File: src/rtl/ps2_kbd_ctrl.sv
// ps2_kbd_ctrl: pops ps2_keyboard FIFO bytes, strips E0/F0 prefixes and emits one key event per make/break.
module ps2_kbd_ctrl #(
  parameter int CNT_W       = 8,
  parameter bit REPEAT_EMIT = 1'b1
) (
  input  logic             clk,
  input  logic             rst,
  input  logic [7:0]       kbd_data,
  input  logic             kbd_ready,
  input  logic             kbd_overflow,
  output logic             kbd_nextdata_n,
  output logic             ev_valid,
  input  logic             ev_ready,
  output logic [7:0]       ev_code,
  output logic             ev_ext,
  output logic             ev_break,
  output logic             ev_repeat,
  output logic             key_down,
  output logic [7:0]       cur_code,
  output logic             cur_ext,
  output logic [CNT_W-1:0] press_cnt,
  output logic             err_ovf,
  output logic             err_byte,
  input  logic             clr_err
);
  localparam logic [1:0] IDLE   = 2'd0;
  localparam logic [1:0] POP    = 2'd1;
  localparam logic [1:0] DECODE = 2'd2;
  localparam logic [1:0] EMIT   = 2'd3;
  logic [1:0]       state_q, state_d;
  logic [7:0]       byte_q, byte_d;
  logic             nextdata_n_q, nextdata_n_d;
  logic             ev_valid_q, ev_valid_d;
  logic [7:0]       ev_code_q, ev_code_d;
  logic             ev_ext_q, ev_ext_d;
  logic             ev_break_q, ev_break_d;
  logic             ev_repeat_q, ev_repeat_d;
  logic             key_down_q, key_down_d;
  logic [7:0]       cur_code_q, cur_code_d;
  logic             cur_ext_q, cur_ext_d;
  logic [CNT_W-1:0] press_cnt_q, press_cnt_d;
  logic             err_ovf_q, err_ovf_d;
  logic             err_byte_q, err_byte_d;
  logic             ext_pend_q, ext_pend_d;
  logic             brk_pend_q, brk_pend_d;
  logic             ovf_prev_q;
  logic             same_key, is_rep;
  assign same_key = (byte_q == cur_code_q) && (ext_pend_q == cur_ext_q);
  assign is_rep   = !brk_pend_q && key_down_q && same_key;
  always_comb begin
    state_d      = state_q;
    byte_d       = byte_q;
    nextdata_n_d = 1'b1;
    ev_valid_d   = ev_valid_q;
    ev_code_d    = ev_code_q;
    ev_ext_d     = ev_ext_q;
    ev_break_d   = ev_break_q;
    ev_repeat_d  = ev_repeat_q;
    key_down_d   = key_down_q;
    cur_code_d   = cur_code_q;
    cur_ext_d    = cur_ext_q;
    press_cnt_d  = press_cnt_q;
    ext_pend_d   = ext_pend_q;
    brk_pend_d   = brk_pend_q;
    err_ovf_d    = clr_err ? 1'b0 : err_ovf_q;
    err_byte_d   = clr_err ? 1'b0 : err_byte_q;
    case (state_q)
      IDLE: if (kbd_ready) begin
        byte_d       = kbd_data;
        nextdata_n_d = 1'b0;
        state_d      = POP;
      end
      POP: state_d = DECODE;
      DECODE: begin
        state_d = IDLE;
        if (byte_q == 8'hE0) ext_pend_d = 1'b1;
        else if (byte_q == 8'hF0) brk_pend_d = 1'b1;
        else begin
          ext_pend_d = 1'b0;
          brk_pend_d = 1'b0;
          if (byte_q == 8'h00 || byte_q == 8'hFF) err_byte_d = 1'b1;
          else if (REPEAT_EMIT || !is_rep) begin
            state_d     = EMIT;
            ev_valid_d  = 1'b1;
            ev_code_d   = byte_q;
            ev_ext_d    = ext_pend_q;
            ev_break_d  = brk_pend_q;
            ev_repeat_d = is_rep;
            if (brk_pend_q) key_down_d = key_down_q && !same_key;
            else begin
              key_down_d  = 1'b1;
              cur_code_d  = byte_q;
              cur_ext_d   = ext_pend_q;
              press_cnt_d = is_rep ? press_cnt_q : press_cnt_q + CNT_W'(1);
            end
          end
        end
      end
      EMIT: if (ev_ready) begin
        ev_valid_d = 1'b0;
        state_d    = IDLE;
      end
      default: state_d = IDLE;
    endcase
    // an overflow means bytes were lost, so any pending prefix no longer applies
    if (kbd_overflow && !ovf_prev_q) begin
      ext_pend_d = 1'b0;
      brk_pend_d = 1'b0;
    end
    if (kbd_overflow) err_ovf_d = 1'b1;
  end
  always_ff @(posedge clk or negedge rst) begin
    if (!rst) begin
      state_q      <= IDLE;
      byte_q       <= '0;
      nextdata_n_q <= 1'b1;
      ev_valid_q   <= 1'b0;
      ev_code_q    <= '0;
      ev_ext_q     <= 1'b0;
      ev_break_q   <= 1'b0;
      ev_repeat_q  <= 1'b0;
      key_down_q   <= 1'b0;
      cur_code_q   <= '0;
      cur_ext_q    <= 1'b0;
      press_cnt_q  <= '0;
      err_ovf_q    <= 1'b0;
      err_byte_q   <= 1'b0;
      ext_pend_q   <= 1'b0;
      brk_pend_q   <= 1'b0;
      ovf_prev_q   <= 1'b0;
    end else begin
      state_q      <= state_d;
      byte_q       <= byte_d;
      nextdata_n_q <= nextdata_n_d;
      ev_valid_q   <= ev_valid_d;
      ev_code_q    <= ev_code_d;
      ev_ext_q     <= ev_ext_d;
      ev_break_q   <= ev_break_d;
      ev_repeat_q  <= ev_repeat_d;
      key_down_q   <= key_down_d;
      cur_code_q   <= cur_code_d;
      cur_ext_q    <= cur_ext_d;
      press_cnt_q  <= press_cnt_d;
      err_ovf_q    <= err_ovf_d;
      err_byte_q   <= err_byte_d;
      ext_pend_q   <= ext_pend_d;
      brk_pend_q   <= brk_pend_d;
      ovf_prev_q   <= kbd_overflow;
    end
  end
  assign kbd_nextdata_n = nextdata_n_q;
  assign ev_valid       = ev_valid_q;
  assign ev_code        = ev_code_q;
  assign ev_ext         = ev_ext_q;
  assign ev_break       = ev_break_q;
  assign ev_repeat      = ev_repeat_q;
  assign key_down       = key_down_q;
  assign cur_code       = cur_code_q;
  assign cur_ext        = cur_ext_q;
  assign press_cnt      = press_cnt_q;
  assign err_ovf        = err_ovf_q;
  assign err_byte       = err_byte_q;
endmodule

File: config.mk
export PLATFORM = ihp-sg13g2
export DESIGN_NAME = ps2_kbd_ctrl
export DESIGN_NICKNAME = d
export VERILOG_FILES = /design/src/rtl/ps2_kbd_ctrl.sv
export SDC_FILE = /design/constraint.sdc
export NUM_CORES = 1
export LEC_CHECK = 0
export ABC_CLOCK_PERIOD_IN_PS = 1200
export BUFFER_PORTS_ARGS = -buffer_cell sg13g2_buf_2
export CAP_MARGIN = 40
export CORE_MARGIN = 35
export CORE_UTILIZATION = 45
export DETAILED_ROUTE_END_ITERATION = 12
export PLACE_DENSITY_LB_ADDON = 0.15
export SLEW_MARGIN = 20
export SYNTH_ARGS = -nofsm -noshare
export SYNTH_HDL_FRONTEND = slang
export SYNTH_SLANG_ARGS = --single-unit
File: constraint.sdc
create_clock -name clk -period 1.2 [get_ports clk]
set_clock_uncertainty 0.1 [all_clocks]
set_input_delay 0 -clock clk [delete_from_list [all_inputs] [get_ports clk]]
set_output_delay 0 -clock clk [all_outputs]
set_load 0.1 [all_outputs]
; ---- Word-level counts from Yosys, hierarchy flattened
; Cells that the tools add are included.
[word_totals]
ff_bits = 46
inputBits = 14
out_inout_bits = 33
wordCells = 89
[classes]
n_addsub = 1
eq_ne = 15
n_mux = 29
bitwise = 5
reduce_logical = 22
[ops]
columns = op, n
row1 = $eq A8 B8 Y1 const B, 3
row2 = $mux W1, 22
row3 = $mux W2, 5
row4 = $ne A2 B2 Y1 const B, 5
row5 = $reduce_and A5 Y1, 2
row6 = $add A8 B1 Y8 const B, 1
row7 = $eq A8 B8 Y1, 1
row8 = $logic_not A8 Y1, 1
row9 = $pmux W2 S4, 1
row10 = $reduce_and A2 Y1, 4
row11 = $reduce_and A6 Y1, 1
row12 = $reduce_bool A2 Y1, 3
row13 = $logic_and A1 B1 Y1, 5
row14 = $not A1 Y1, 5
row15 = $eq A2 B2 Y1 const B, 2
row16 = $reduce_and A4 Y1, 1
row17 = $logic_not A1 Y1, 3
row18 = $ne A3 B2 Y1 const B, 1
row19 = $eq A2 B1 Y1 const B, 1
row20 = $logic_not A2 Y1, 1
row21 = $ne A2 B1 Y1 const B, 1
row22 = $pmux W1 S2, 1
row23 = $eq A1 B1 Y1, 1
row24 = $logic_or A1 B1 Y1, 1

; ---- Depth between registers and ports, before layout
; Gate-level depths: netlist (run 1).
[depth]
depth_word = 6
depth_mapped = 6
depth_no_buf = 5

; ---- Worst setup path after synthesis (run 1)
; Ideal clock, no wire load.
[synth_timing]
path_type = reg2reg
startpoint = register cur_code_q[6] (netlist: cur_code[6])
endpoint = register press_cnt_q[6] (netlist: press_cnt[6])
setup_time_ns = 0.139
arrival_time_ns = 1.236
required_ns = 0.961
path_slack_ns = -0.275
path_stages_with_launch = 7
n_path_buf = 1
path_cell_list = dfrbpq_1 xor2_1 nor4_1 nand4_1 buf_2 nand4_1 xnor2_1
[synth_via]
elab_chain_cells = 5
[synth_rtl]
columns = element, line
row1 = from (decl), 39  ; logic [7:0] cur_code_q, cur_code_d;
row2 = from (signal assigned), 141  ; cur_code_q <= cur_code_d;
row3 = $eq A8 B8 Y1, 48  ; assign same_key = (byte_q == cur_code_q) && (ext_pend_q == cur_ext_q);
row4 = $logic_and A1 B1 Y1, 48
row5 = $logic_and A1 B1 Y1, 49  ; assign is_rep = !brk_pend_q && key_down_q && same_key;
row6 = $not A1 Y1 (no line), -
row7 = $reduce_and A6 Y1 (no line), -
row8 = to (signal assigned), 143  ; press_cnt_q <= press_cnt_d;
row9 = to (decl), 41  ; logic [CNT_W-1:0] press_cnt_q, press_cnt_d;
; No other way between the ends.
; A chain may end at the register's enable or synchronous reset.

; ---- Final worst setup path (run 1)
[layout_timing]
startpoint = register byte_q[7]
endpoint = register press_cnt_q[7] (netlist: press_cnt[7])
[layout_via]
elab_chain_cells = 5
[layout_rtl]
columns = element, line
row1 = from (decl), 31  ; logic [7:0] byte_q, byte_d;
row2 = from (signal assigned), 133  ; byte_q <= byte_d;
row3 = $eq A8 B8 Y1, 48
row4 = $logic_and A1 B1 Y1, 48
row5 = $logic_and A1 B1 Y1, 49
row6 = $not A1 Y1 (no line), -
row7 = $reduce_and A6 Y1 (no line) *, -
; Mark *: on every way between the ends. The rest lies on a longest branch, timed or not.

==> results of run 1 <==
-- synthesized netlist by cell type --
| cell | number | area share (%) |
|---|---|---|
| inv_1 | 7 | 1.1 |
| xnor2_1 | 8 | 3.2 |
| nor4_1 | 2 | 0.61 |
| or4_1 | 1 | 0.40 |
| nand2_1 | 3 | 0.61 |
| nor2b_1 | 2 | 0.51 |
| a21oi_2 | 2 | 0.81 |
| nand3_1 | 6 | 1.5 |
| xor2_1 | 9 | 3.6 |
| nor3_1 | 2 | 0.51 |
| nand4_1 | 7 | 2.1 |
| nand2b_1 | 3 | 0.76 |
| mux2_1 | 26 | 13 |
| buf_8 | 2 | 1.3 |
| nor2b_2 | 1 | 0.35 |
| dfrbpq_1 | 46 | 63 |
| a21o_1 | 3 | 1.1 |
| and2_1 | 3 | 0.76 |
| and3_1 | 1 | 0.35 |
| mux2_2 | 1 | 0.56 |
| o21ai_1 | 7 | 1.8 |
| buf_2 | 1 | 0.25 |
| nor2_1 | 5 | 1.0 |
| buf_1 | 1 | 0.20 |
| a21oi_1 | 3 | 0.76 |
-- sequential cells by signal, summed over array words and instances, names as in the netlist, 2 cells and up --
register	cells
byte_q	8
cur_code	8
ev_code	8
press_cnt	8
state_q	2
-- final timing paths --
| kind | from | endpoint | slack, ns |
|---|---|---|---|
| worst max-delay path | byte_q[7]$_DFFE_PN0P_ | press_cnt[7]$_DFFE_PN0P_ | -0.03 |
| worst min-delay path | kbd_ready | kbd_nextdata_n$_DFF_PN1_ | 0.01 |
| worst max register to register | byte_q[7]$_DFFE_PN0P_ | press_cnt[7]$_DFFE_PN0P_ | -0.03 |
| worst min register to register | press_cnt[3]$_DFFE_PN0P_ | press_cnt[3]$_DFFE_PN0P_ | 0.19 |
| max in group asynchronous | rst | cur_code[3]$_DFFE_PN0P_ | 0.34 |
| min in group asynchronous | rst | cur_code[4]$_DFFE_PN0P_ | 0.35 |
-- power breakdown --
group	switching, mW	total [mW]	internal, mW
Combinational	2.25	3.49	1.25
Sequential	0.344	3.38	3.03
Clock	0.339	0.667	0.327
-- routing by layer --
metal / vias up / global-route usage [%]
Metal5: - / 0
Metal1: 798 / -
Metal3: 14 / 6.125
Metal4: 0 / 0
Metal2: 626 / 9.139
-- stage by stage --
stage,worst slack (ns),hold WS [ns],cell area [sq um],setup TNS (ns)
after floorplan,-0.07242,-0.06777,3627,-0.4521
after global placement,-0.03910,0.0005011,4258,-0.6748
after detailed placement,-0.07244,0.0007573,4258,-1.304
after CTS,-0.01092,0.006181,4674,-0.04955
after global routing,-0.08972,0.01181,4808,-1.846
final,-0.02770,0.01023,4808,-0.03429
-- cell type report --
type,instances,area [sq um],share of cell area (%)
sequential,46,2292,47.66
inverter,7,38.10,0.7925
multi-input combinational,95,1256,26.11
clock buffer,14,166.9,3.472
timing repair buffer,107,1045,21.74
clock inverter,2,10.89,0.2264
-- layout by cell type, fill, tap and decap left out --
cell type / count
buf_2: 50
nand4_1: 7
nand2_1: 3
buf_4: 14
dlygate4sd3_1: 12
a21o_1: 3
or4_1: 1
inv_1: 9
nor2b_1: 2
nor2_1: 5
dfrbpq_1: 25
o21ai_1: 7
nand2b_1: 3
a21oi_1: 3
mux2_1: 26
and2_1: 3
xnor2_1: 8
buf_1: 43
xor2_1: 9
nor3_1: 1
nor4_2: 1
mux2_2: 1
buf_8: 2
nor4_1: 1
nor2b_2: 1
dfrbpq_2: 21
and3_1: 1
nor3_2: 1
nand3_1: 6
a21oi_2: 2
-- worst max-delay path, cell delays in order (launching register included) --
cell	delay, ns
dfrbpq_2	0.22
buf_1	0.09
nand3_1	0.06
nand2b_1	0.10
a21oi_2	0.12
buf_4	0.14
nand4_1	0.14
xnor2_1	0.13
-- kinds of logic (layout without fill, tap and decap cells) --
family / Yosys count / count (layout) / synth area share [%]
AO/OA/AOI/OAI: 15 / 15 / 4.394
XOR/XNOR: 17 / 17 / 6.869
multiplexers: 27 / 27 / 13.69
AND/OR/NAND/NOR: 36 / 36 / 9.495
flip-flops: 46 / 46 / 62.73
buffers and inverters: 11 / 130 / 2.828
-- what timing repair did --
item	in CTS	in global routing
hold endpoints to repair	24	0
hold buffers	12	0
gates resized for setup	6	10
setup buffers	3	11
setup endpoints to repair	31	32
pin swaps	5	6
==> qor.csv, run 1 <==
stage,metric,value,unit
logic_synthesis,Avg Inst Size Synth,23.63,sq um
finish,Non-Filler Instances,271,
global_routing,grt total ovfl,0,
finish,layout cell share with drive strength beyond 1,34.32,%
run_status,outcome,"finished, violations left",
global_routing,largest net degree at the start of global routing,9,
drt,Total Wirelength,7389,um
drt,DRC viols,0,
die,# rows,22,
clocking,CTS tree,built,
clocking,clock-pin slew on the worst setup and hold paths,0.05,ns
sta,Final Max Tran Viols,0,
sta,Final Cycle Share,102.3,%
worst_setup_path,CP endpoint kind,flop,
sta,Fmax,814.5,MHz
finish,Fillers,348,
worst_setup_path,CP Launch Type,flop,
die,Tap Count,0,
logic_synthesis,Syn Inst Count,152,
run_status,failing checks,negative setup slack,
sta,final worst path period need,1.228,ns
finish,final core occ,64.76,%
pwr,Peak supply drop,18.87,mV
placement,post-DP HPWL,5802,um
die,Starting Density,48.39,%
die,die area,25390,sq um
clocking,CTS root buffer,buf_4,
finish,layout net count,280,
global_routing,all-layer global routing usage,3.736,%
placement,RD Place Congestion,0.4967,
logic_synthesis,register area share after synthesis,62.73,%
sta,Slew @ Worst Pin,0.2266,ns
clocking,CTS buffer count,9,
worst_setup_path,Worst Path Arrival,1.23,ns
clocking,clock sink count,46,
finish,P&R area growth vs syn,33.84,%
drt,wl on Metal2,4130,um
drt,via count,1438,
clocking,Worst-Skew Late Latency,0.23,ns
placement,Post-Place Cells,229,
pwr,PD cells,1567,nW/um^2
drt,Antenna Nets Post-Route,0,
sta,Slew HR,90.96,%
logic_synthesis,synth unique cells,25,
worst_setup_path,Crit Path Max Fanout,8,
drt,Avg WL per Cell,27.27,um
worst_setup_path,Worst EP required,1.20,ns
logic_synthesis,"Net Count, Synth",166,
die,IO Pins,47,
drt,Detailed Route Iter0 Violations,70,
die,Die Height,159.4,um
drt,drt pass-1 iters,4,
die,Die Width,159.4,um
worst_setup_path,kind of critical path,flop to flop,
global_routing,vias in the first global route,1550,
sta,Final setup viols,2,
clocking,Longest Clk Path Bufs,2,
drt,DR WL Metal4,72,um
sta,Fin. Hold Viols,0,
worst_hold_path,WHS Path Cells,4,
logic_synthesis,synthesis-stage register bit count,46,
drt,vias per cell,5.306,
pwr,power consumption,7.535,mW
global_routing,first-pass GRT wire length,10700,um
logic_synthesis,YS warnings,1,
clocking,H-Tree Level Count,3,
sta,pins over their fanout limit,0,
sta,setup slack after layout,-0.02770,ns
die,core area,7425,sq um
finish,# diodes,0,
global_routing,number of antenna violations at the first check in global routing,0,
worst_hold_path,worst hold path type,primary input to flop,
drt,WL Metal3,3185,um
sta,RSZ-0062 raised after global routing,yes,
logic_synthesis,Synth Cell Area,3593,sq um
pwr,leak pwr,198.9,nW
drt,DR top layer,Metal4,
placement,PortBufs,46,
run,Max-Cap Viols,0,
worst_setup_path,worst r2r path cells,7,
(Power assumes the default switching activity.)
==> inputs of run 2 (changes only) <==
Settings changed: ABC_AREA set to 1.
==> qor.csv, run 2 <==
stage,metric,value,unit
drt,wl on Metal2,4329,um
global_routing,vias in the first global route,1838,
worst_setup_path,CP endpoint kind,flop,
logic_synthesis,Synth Cell Area,3928,sq um
drt,Detailed Route Iter0 Violations,75,
worst_setup_path,cell family with most CP delay,simple AND/OR/NAND/NOR gates,
die,IO Pins,47,
worst_setup_path,worst path bufs/invs,1,
finish,P&R area growth vs syn,31.45,%
worst_setup_path,kind of critical path,flop to flop,
worst_setup_path,RR Endpoint,press_cnt[1]$_DFFE_PN0P_,
drt,DRC viols,0,
logic_synthesis,"top cells by area, synth","dfrbpq_1 57%, nand2_1 7.2%, nand3_1 4.4%, nor2_1 3.7%, xnor2_1 3.7%",
drt,drt pass-1 iters,4,
sta,setup slack after layout,0.02560,ns
clocking,H-Tree Level Count,3,
worst_setup_path,launching point of the worst reg2reg path,byte_q[2]$_DFFE_PN0P_,
pwr,leak pwr,218.7,nW
drt,Avg WL per Cell,23.55,um
drt,Antenna Nets Post-Route,0,
sta,Final Max Tran Viols,0,
global_routing,first-pass GRT wire length,12030,um
pwr,Peak supply drop,9.382,mV
worst_setup_path,critical path depth in cells,9,
drt,Total Wirelength,7913,um
logic_synthesis,Yosys top cell by area,dfrbpq_1,
die,Die Width,163.4,um
drt,DR WL Metal4,13,um
worst_setup_path,Crit Path Max Fanout,8,
sta,Slew HR,90.82,%
worst_hold_path,Hold Path Origin,kbd_overflow,
logic_synthesis,"Net Count, Synth",238,
clocking,clock-pin slew on the worst setup and hold paths,0.05,ns
finish,layout cell share with drive strength beyond 1,38.69,%
clocking,Longest Clk Path Bufs,2,
logic_synthesis,synthesis-stage register bit count,46,
sta,final worst path period need,1.174,ns
drt,WL Metal3,3569,um
finish,Fillers,414,
worst_setup_path,CP max stage delay,0.22,ns
worst_setup_path,worst r2r path cells,9,
finish,"most common cell after layout, fill and taps aside",buf_2,
sta,Final setup viols,0,
drt,vias per cell,5.107,
clocking,Worst-Skew Late Latency,0.24,ns
logic_synthesis,Commonest cells post-synth,"46 x dfrbpq_1, 39 x nand2_1, 20 x nor2_1, 19 x nand3_1, 18 x inv_1",
die,die area,26710,sq um
worst_setup_path,crit-path cells,nor2_2 > nand2_2 > nand2b_1 > nand2_2 > nor3_2 > buf_8 > nand2_2 > nand2_1 > nand2_1,
global_routing,largest net degree at the start of global routing,9,
placement,dpl cell area,4567,sq um
logic_synthesis,synth unique cells,24,
placement,PortBufs,46,
global_routing,number of antenna violations at the first check in global routing,0,
clocking,clock sink count,46,
worst_setup_path,crit path from,byte_q[2]$_DFFE_PN0P_,
logic_synthesis,most frequent cell after synthesis,dfrbpq_1,
logic_synthesis,share of the synthesized area in the top cell type,57.37,%
clocking,CTS tree,built,
worst_setup_path,CP Launch Type,flop,
die,Starting Density,48.52,%
finish,# diodes,0,
sta,Slew @ Worst Pin,0.2303,ns
die,core area,8096,sq um
global_routing,all-layer global routing usage,4.123,%
logic_synthesis,Syn Inst Count,224,
finish,layout net count,345,
run_status,outcome,"complete, no violations",
worst_setup_path,Slowest cell on crit path,dfrbpq_2,
finish,most frequent cells in the layout,"53 x buf_2, 37 x nand2_1, 34 x buf_1, 24 x dfrbpq_2, 22 x dfrbpq_1",
placement,RD Place Congestion,0.5124,
sta,RSZ-0062 raised after global routing,yes,
sta,Fin. Hold Viols,0,
worst_setup_path,CP Capture Point,press_cnt[1]$_DFFE_PN0P_,
worst_hold_path,worst hold path type,primary input to flop,
pwr,PD cells,1342,nW/um^2
sta,Final Cycle Share,97.87,%
sta,Fmax,851.5,MHz
clocking,CTS root buffer,buf_4,
die,# rows,23,
logic_synthesis,Main synth FF type,dfrbpq_1,
worst_setup_path,Worst Path Arrival,1.20,ns
run,Max-Cap Viols,0,
logic_synthesis,register area share after synthesis,57.37,%
global_routing,grt total ovfl,0,
logic_synthesis,Avg Inst Size Synth,17.54,sq um
worst_setup_path,CP dominant cell by count,nand2_2,
worst_setup_path,R2R Setup Slk,0.03,ns
placement,pre-CTS setup slack,-0.04228,ns
die,Tap Count,0,
worst_setup_path,Worst EP required,1.22,ns
finish,final instance area,5164,sq um
drt,via count,1716,
placement,post-DP HPWL,6113,um
die,Die Height,163.4,um
clocking,CTS buffer count,9,
sta,pins over their fanout limit,0,
logic_synthesis,YS warnings,1,
run 2: cell types whose count changed after synthesis, sizes merged, moves of 3 or more:
cell	previous run	this run
a21oi	5	19
and2	3	0
buf	4	7
inv	7	26
mux2	27	5
nand2	3	42
nand3	6	19
nand4	7	1
nor2	5	27
nor2b	3	0
xor2	9	5
run 2: per-stage QoR:
| stage | hold slack, ns | instances | utilization (%) | TNS, ns | power [mW] |
|---|---|---|---|---|---|
| floorplan | -0.06777 | 224 | - | -0.2345 | 5.292 |
| global placement | 0.006978 | 293 | 56.41 | -0.05370 | 5.983 |
| detailed placement | 0.01038 | 293 | 56.41 | -0.2225 | 6.015 |
| CTS | 0.1293 | 326 | 62.06 | -0.002282 | 6.828 |
| global route | 0.1201 | 336 | 63.78 | -0.7675 | 7.296 |
| finish | 0.1416 | 336 | 63.78 | 0 | 6.928 |
run 2: power by group:
group / internal [mW] / switching [mW] / total, mW
logic: 1.02 / 2.11 / 3.13
clock network: 0.327 / 0.346 / 0.673
registers: 2.83 / 0.291 / 3.12
total: 4.18 / 2.75 / 6.93
run 2: how the worst min path moves through the flow:
stage                                 endpoint  depth (start not counted)  slack (ns)
final                     ovf_prev_q$_DFF_PN0_                          2        0.14
after global routing      ovf_prev_q$_DFF_PN0_                          2        0.12
after CTS                 ovf_prev_q$_DFF_PN0_                          2        0.13
after detailed placement  ovf_prev_q$_DFF_PN0_                          1        0.01
after global placement    ovf_prev_q$_DFF_PN0_                          1       0.007
after floorplan           ovf_prev_q$_DFF_PN0_                          0       -0.07
run 2: cell type report:
type | count | area, sq um | area share, %
Sequential cell | 46 | 2297 | 44.48
Multi-Input combinational cell | 145 | 1448 | 28.04
Timing Repair Buffer | 103 | 1074 | 20.80
Clock buffer | 14 | 166.9 | 3.233
Inverter | 26 | 166.9 | 3.233
Clock inverter | 2 | 10.89 | 0.2108
run 2: logic make-up (layout without fill, tap and decap cells):
logic type             count (synthesis)  count (layout)  synth area share [%]
buffers and inverters                 33             145                 6.790
AO/OA/AOI/OAI                         30              30                 7.897
multiplexers                           5               5                 2.309
XOR/XNOR                              15              15                 5.543
flip-flops                            46              46                 57.37
AND/OR/NAND/NOR                       95              95                 20.09
run 2: layer usage:
metal	vias to the layer above	part of all wire [%]	GRT usage, %
Metal5	-	0	0
Metal3	8	45	6.899
Metal1	967	-	-
Metal2	741	55	9.891
Metal4	0	0.16	0
run 2: repair_timing:
| action | in CTS | in global routing |
|---|---|---|
| pin swaps | 1 | 6 |
| hold endpoints to repair | 20 | 0 |
| setup buffers | 4 | 10 |
| gates resized for setup | 9 | 20 |
| endpoints found under the setup margin | 12 | 26 |
| hold buffers | 13 | 0 |
==> inputs of run 3 (changes only) <==
Settings changed: CTS_BUF_LIST set to sg13g2_buf_2.
==> qor.csv, run 3 (same netlist as run 2, synthesis figures left out) <==
stage,metric,value,unit
run_status,outcome,"finished, violations left",
run_status,failing checks,negative setup slack,
worst_setup_path,launching point of the worst reg2reg path,state_q[1]$_DFFE_PN0P_,
worst_hold_path,WHS Path Cells,2,
finish,layout net count,348,
worst_hold_path,Hold Path Origin,kbd_overflow,
die,IO Pins,47,
global_routing,grt total ovfl,0,
worst_setup_path,RR Endpoint,press_cnt[4]$_DFFE_PN0P_,
sta,final worst path period need,1.212,ns
worst_setup_path,Slowest cell on crit path,dfrbpq_2,
clocking,clock sink count,46,
clocking,Longest Clk Path Bufs,2,
die,Die Height,163.4,um
pwr,PD cells,1328,nW/um^2
die,core area,8096,sq um
clocking,clock-pin slew on the worst setup and hold paths,0.07,ns
sta,setup slack after layout,-0.01154,ns
die,Starting Density,48.52,%
clocking,CTS buffer count,9,
worst_setup_path,kind of critical path,flop to flop,
drt,via count,1735,
sta,pins over their fanout limit,0,
sta,final hold slack,0.1058,ns
global_routing,vias in the first global route,1833,
worst_setup_path,cell family with most CP delay,simple AND/OR/NAND/NOR gates,
worst_setup_path,CP max stage delay,0.22,ns
drt,Antenna Nets Post-Route,0,
worst_setup_path,Crit Path Max Fanout,6,
worst_hold_path,worst hold path type,primary input to flop,
worst_setup_path,Worst Path Arrival,1.27,ns
pwr,Peak supply drop,10.24,mV
clocking,H-Tree Level Count,3,
worst_setup_path,crit-path cells,inv_4 > nor2_2 > o21ai_1 > nor3_2 > buf_8 > nand2_2 > buf_8 > nand2_1 > nand2_1,
die,Die Width,163.4,um
sta,Final Cycle Share,101.0,%
die,Tap Count,0,
worst_setup_path,Worst EP required,1.26,ns
worst_setup_path,R2R Setup Slk,-0.01,ns
worst_setup_path,worst r2r path cells,9,
pwr,power consumption,6.954,mW
worst_setup_path,worst path bufs/invs,3,
sta,Slew @ Worst Pin,0.2265,ns
drt,Detailed Route Iter0 Violations,53,
global_routing,largest net degree at the start of global routing,9,
clocking,Worst-Skew Late Latency,0.27,ns
finish,layout cell share with drive strength beyond 1,43.36,%
finish,P&R area growth vs syn,33.30,%
placement,post-DP HPWL,6113,um
clocking,CTS root buffer,buf_2,
finish,# diodes,0,
placement,RD Place Congestion,0.5124,
sta,Final Max Tran Viols,0,
global_routing,number of antenna violations at the first check in global routing,0,
finish,most frequent cells in the layout,"67 x buf_2, 29 x buf_1, 27 x nand2_1, 24 x dfrbpq_2, 22 x dfrbpq_1",
worst_setup_path,crit path from,state_q[1]$_DFFE_PN0P_,
worst_setup_path,CP endpoint kind,flop,
clocking,CTS tree,built,
drt,DRC viols,0,
sta,Final setup viols,1,
worst_setup_path,CP Capture Point,press_cnt[4]$_DFFE_PN0P_,
worst_setup_path,critical path depth in cells,9,
sta,RSZ-0062 raised after global routing,yes,
drt,Avg WL per Cell,23.17,um
worst_setup_path,CP Launch Type,flop,
pwr,leak pwr,218.1,nW
die,# rows,23,
placement,PortBufs,46,
finish,"most common cell after layout, fill and taps aside",buf_2,
sta,Fmax,825.4,MHz
drt,Total Wirelength,7855,um
finish,final core occ,64.68,%
sta,Slew HR,90.97,%
drt,vias per cell,5.118,
run,Max-Cap Viols,0,
global_routing,all-layer global routing usage,4.101,%
sta,Fin. Hold Viols,0,
finish,Fillers,399,
die,die area,26710,sq um
drt,drt pass-1 iters,4,
global_routing,first-pass GRT wire length,11950,um
run 3: area by class of cell:
type / count / area [sq um] / share of cell area, %
Clock inverter: 2 / 10.89 / 0.2079
Multi-Input combinational cell: 145 / 1481 / 28.27
Timing Repair Buffer: 106 / 1154 / 22.04
Clock buffer: 14 / 127.0 / 2.426
Sequential cell: 46 / 2297 / 43.87
Inverter: 26 / 166.9 / 3.188
run 3: how the worst min path moves through the flow:
stage	endpoint
floorplan	ovf_prev_q$_DFF_PN0_
global placement	ovf_prev_q$_DFF_PN0_
detailed placement	ovf_prev_q$_DFF_PN0_
CTS	ovf_prev_q$_DFF_PN0_
global route	ovf_prev_q$_DFF_PN0_
finish	ovf_prev_q$_DFF_PN0_
run 3: what timing repair did:
action                                  4_1_cts  5_1_grt
endpoints found under the hold margin        24        0
setup buffers                                 7       10
endpoints found under the setup margin       13       25
hold buffers                                 13        0
gates resized for setup                      10       32
pin swaps                                     1       10
run 3: where the power goes:
group	switching, mW	internal [mW]
sequential	0.291	2.81
combinational	2.14	1.15
clock	0.335	0.232
run 3: metal layers:
metal / wire, um / part of all wire (%) / global-route usage [%]
Metal5: 0 / 0 / 0
Metal2: 4288 / 55 / 10.06
Metal3: 3549 / 45 / 6.688
Metal4: 17 / 0.22 / 0
run 3: stage by stage:
step                      instances  instance area, sq um  setup TNS, ns  setup WS (ns)
after floorplan                 224                  3954        -0.2345       -0.03493
after global placement          293                  4567       -0.05370       -0.01981
after detailed placement        293                  4567        -0.2225       -0.04228
after CTS                       329                  5010     -0.0007808     -0.0007808
after global routing            339                  5236        -0.7121       -0.06062
final                           339                  5236       -0.01154       -0.01154
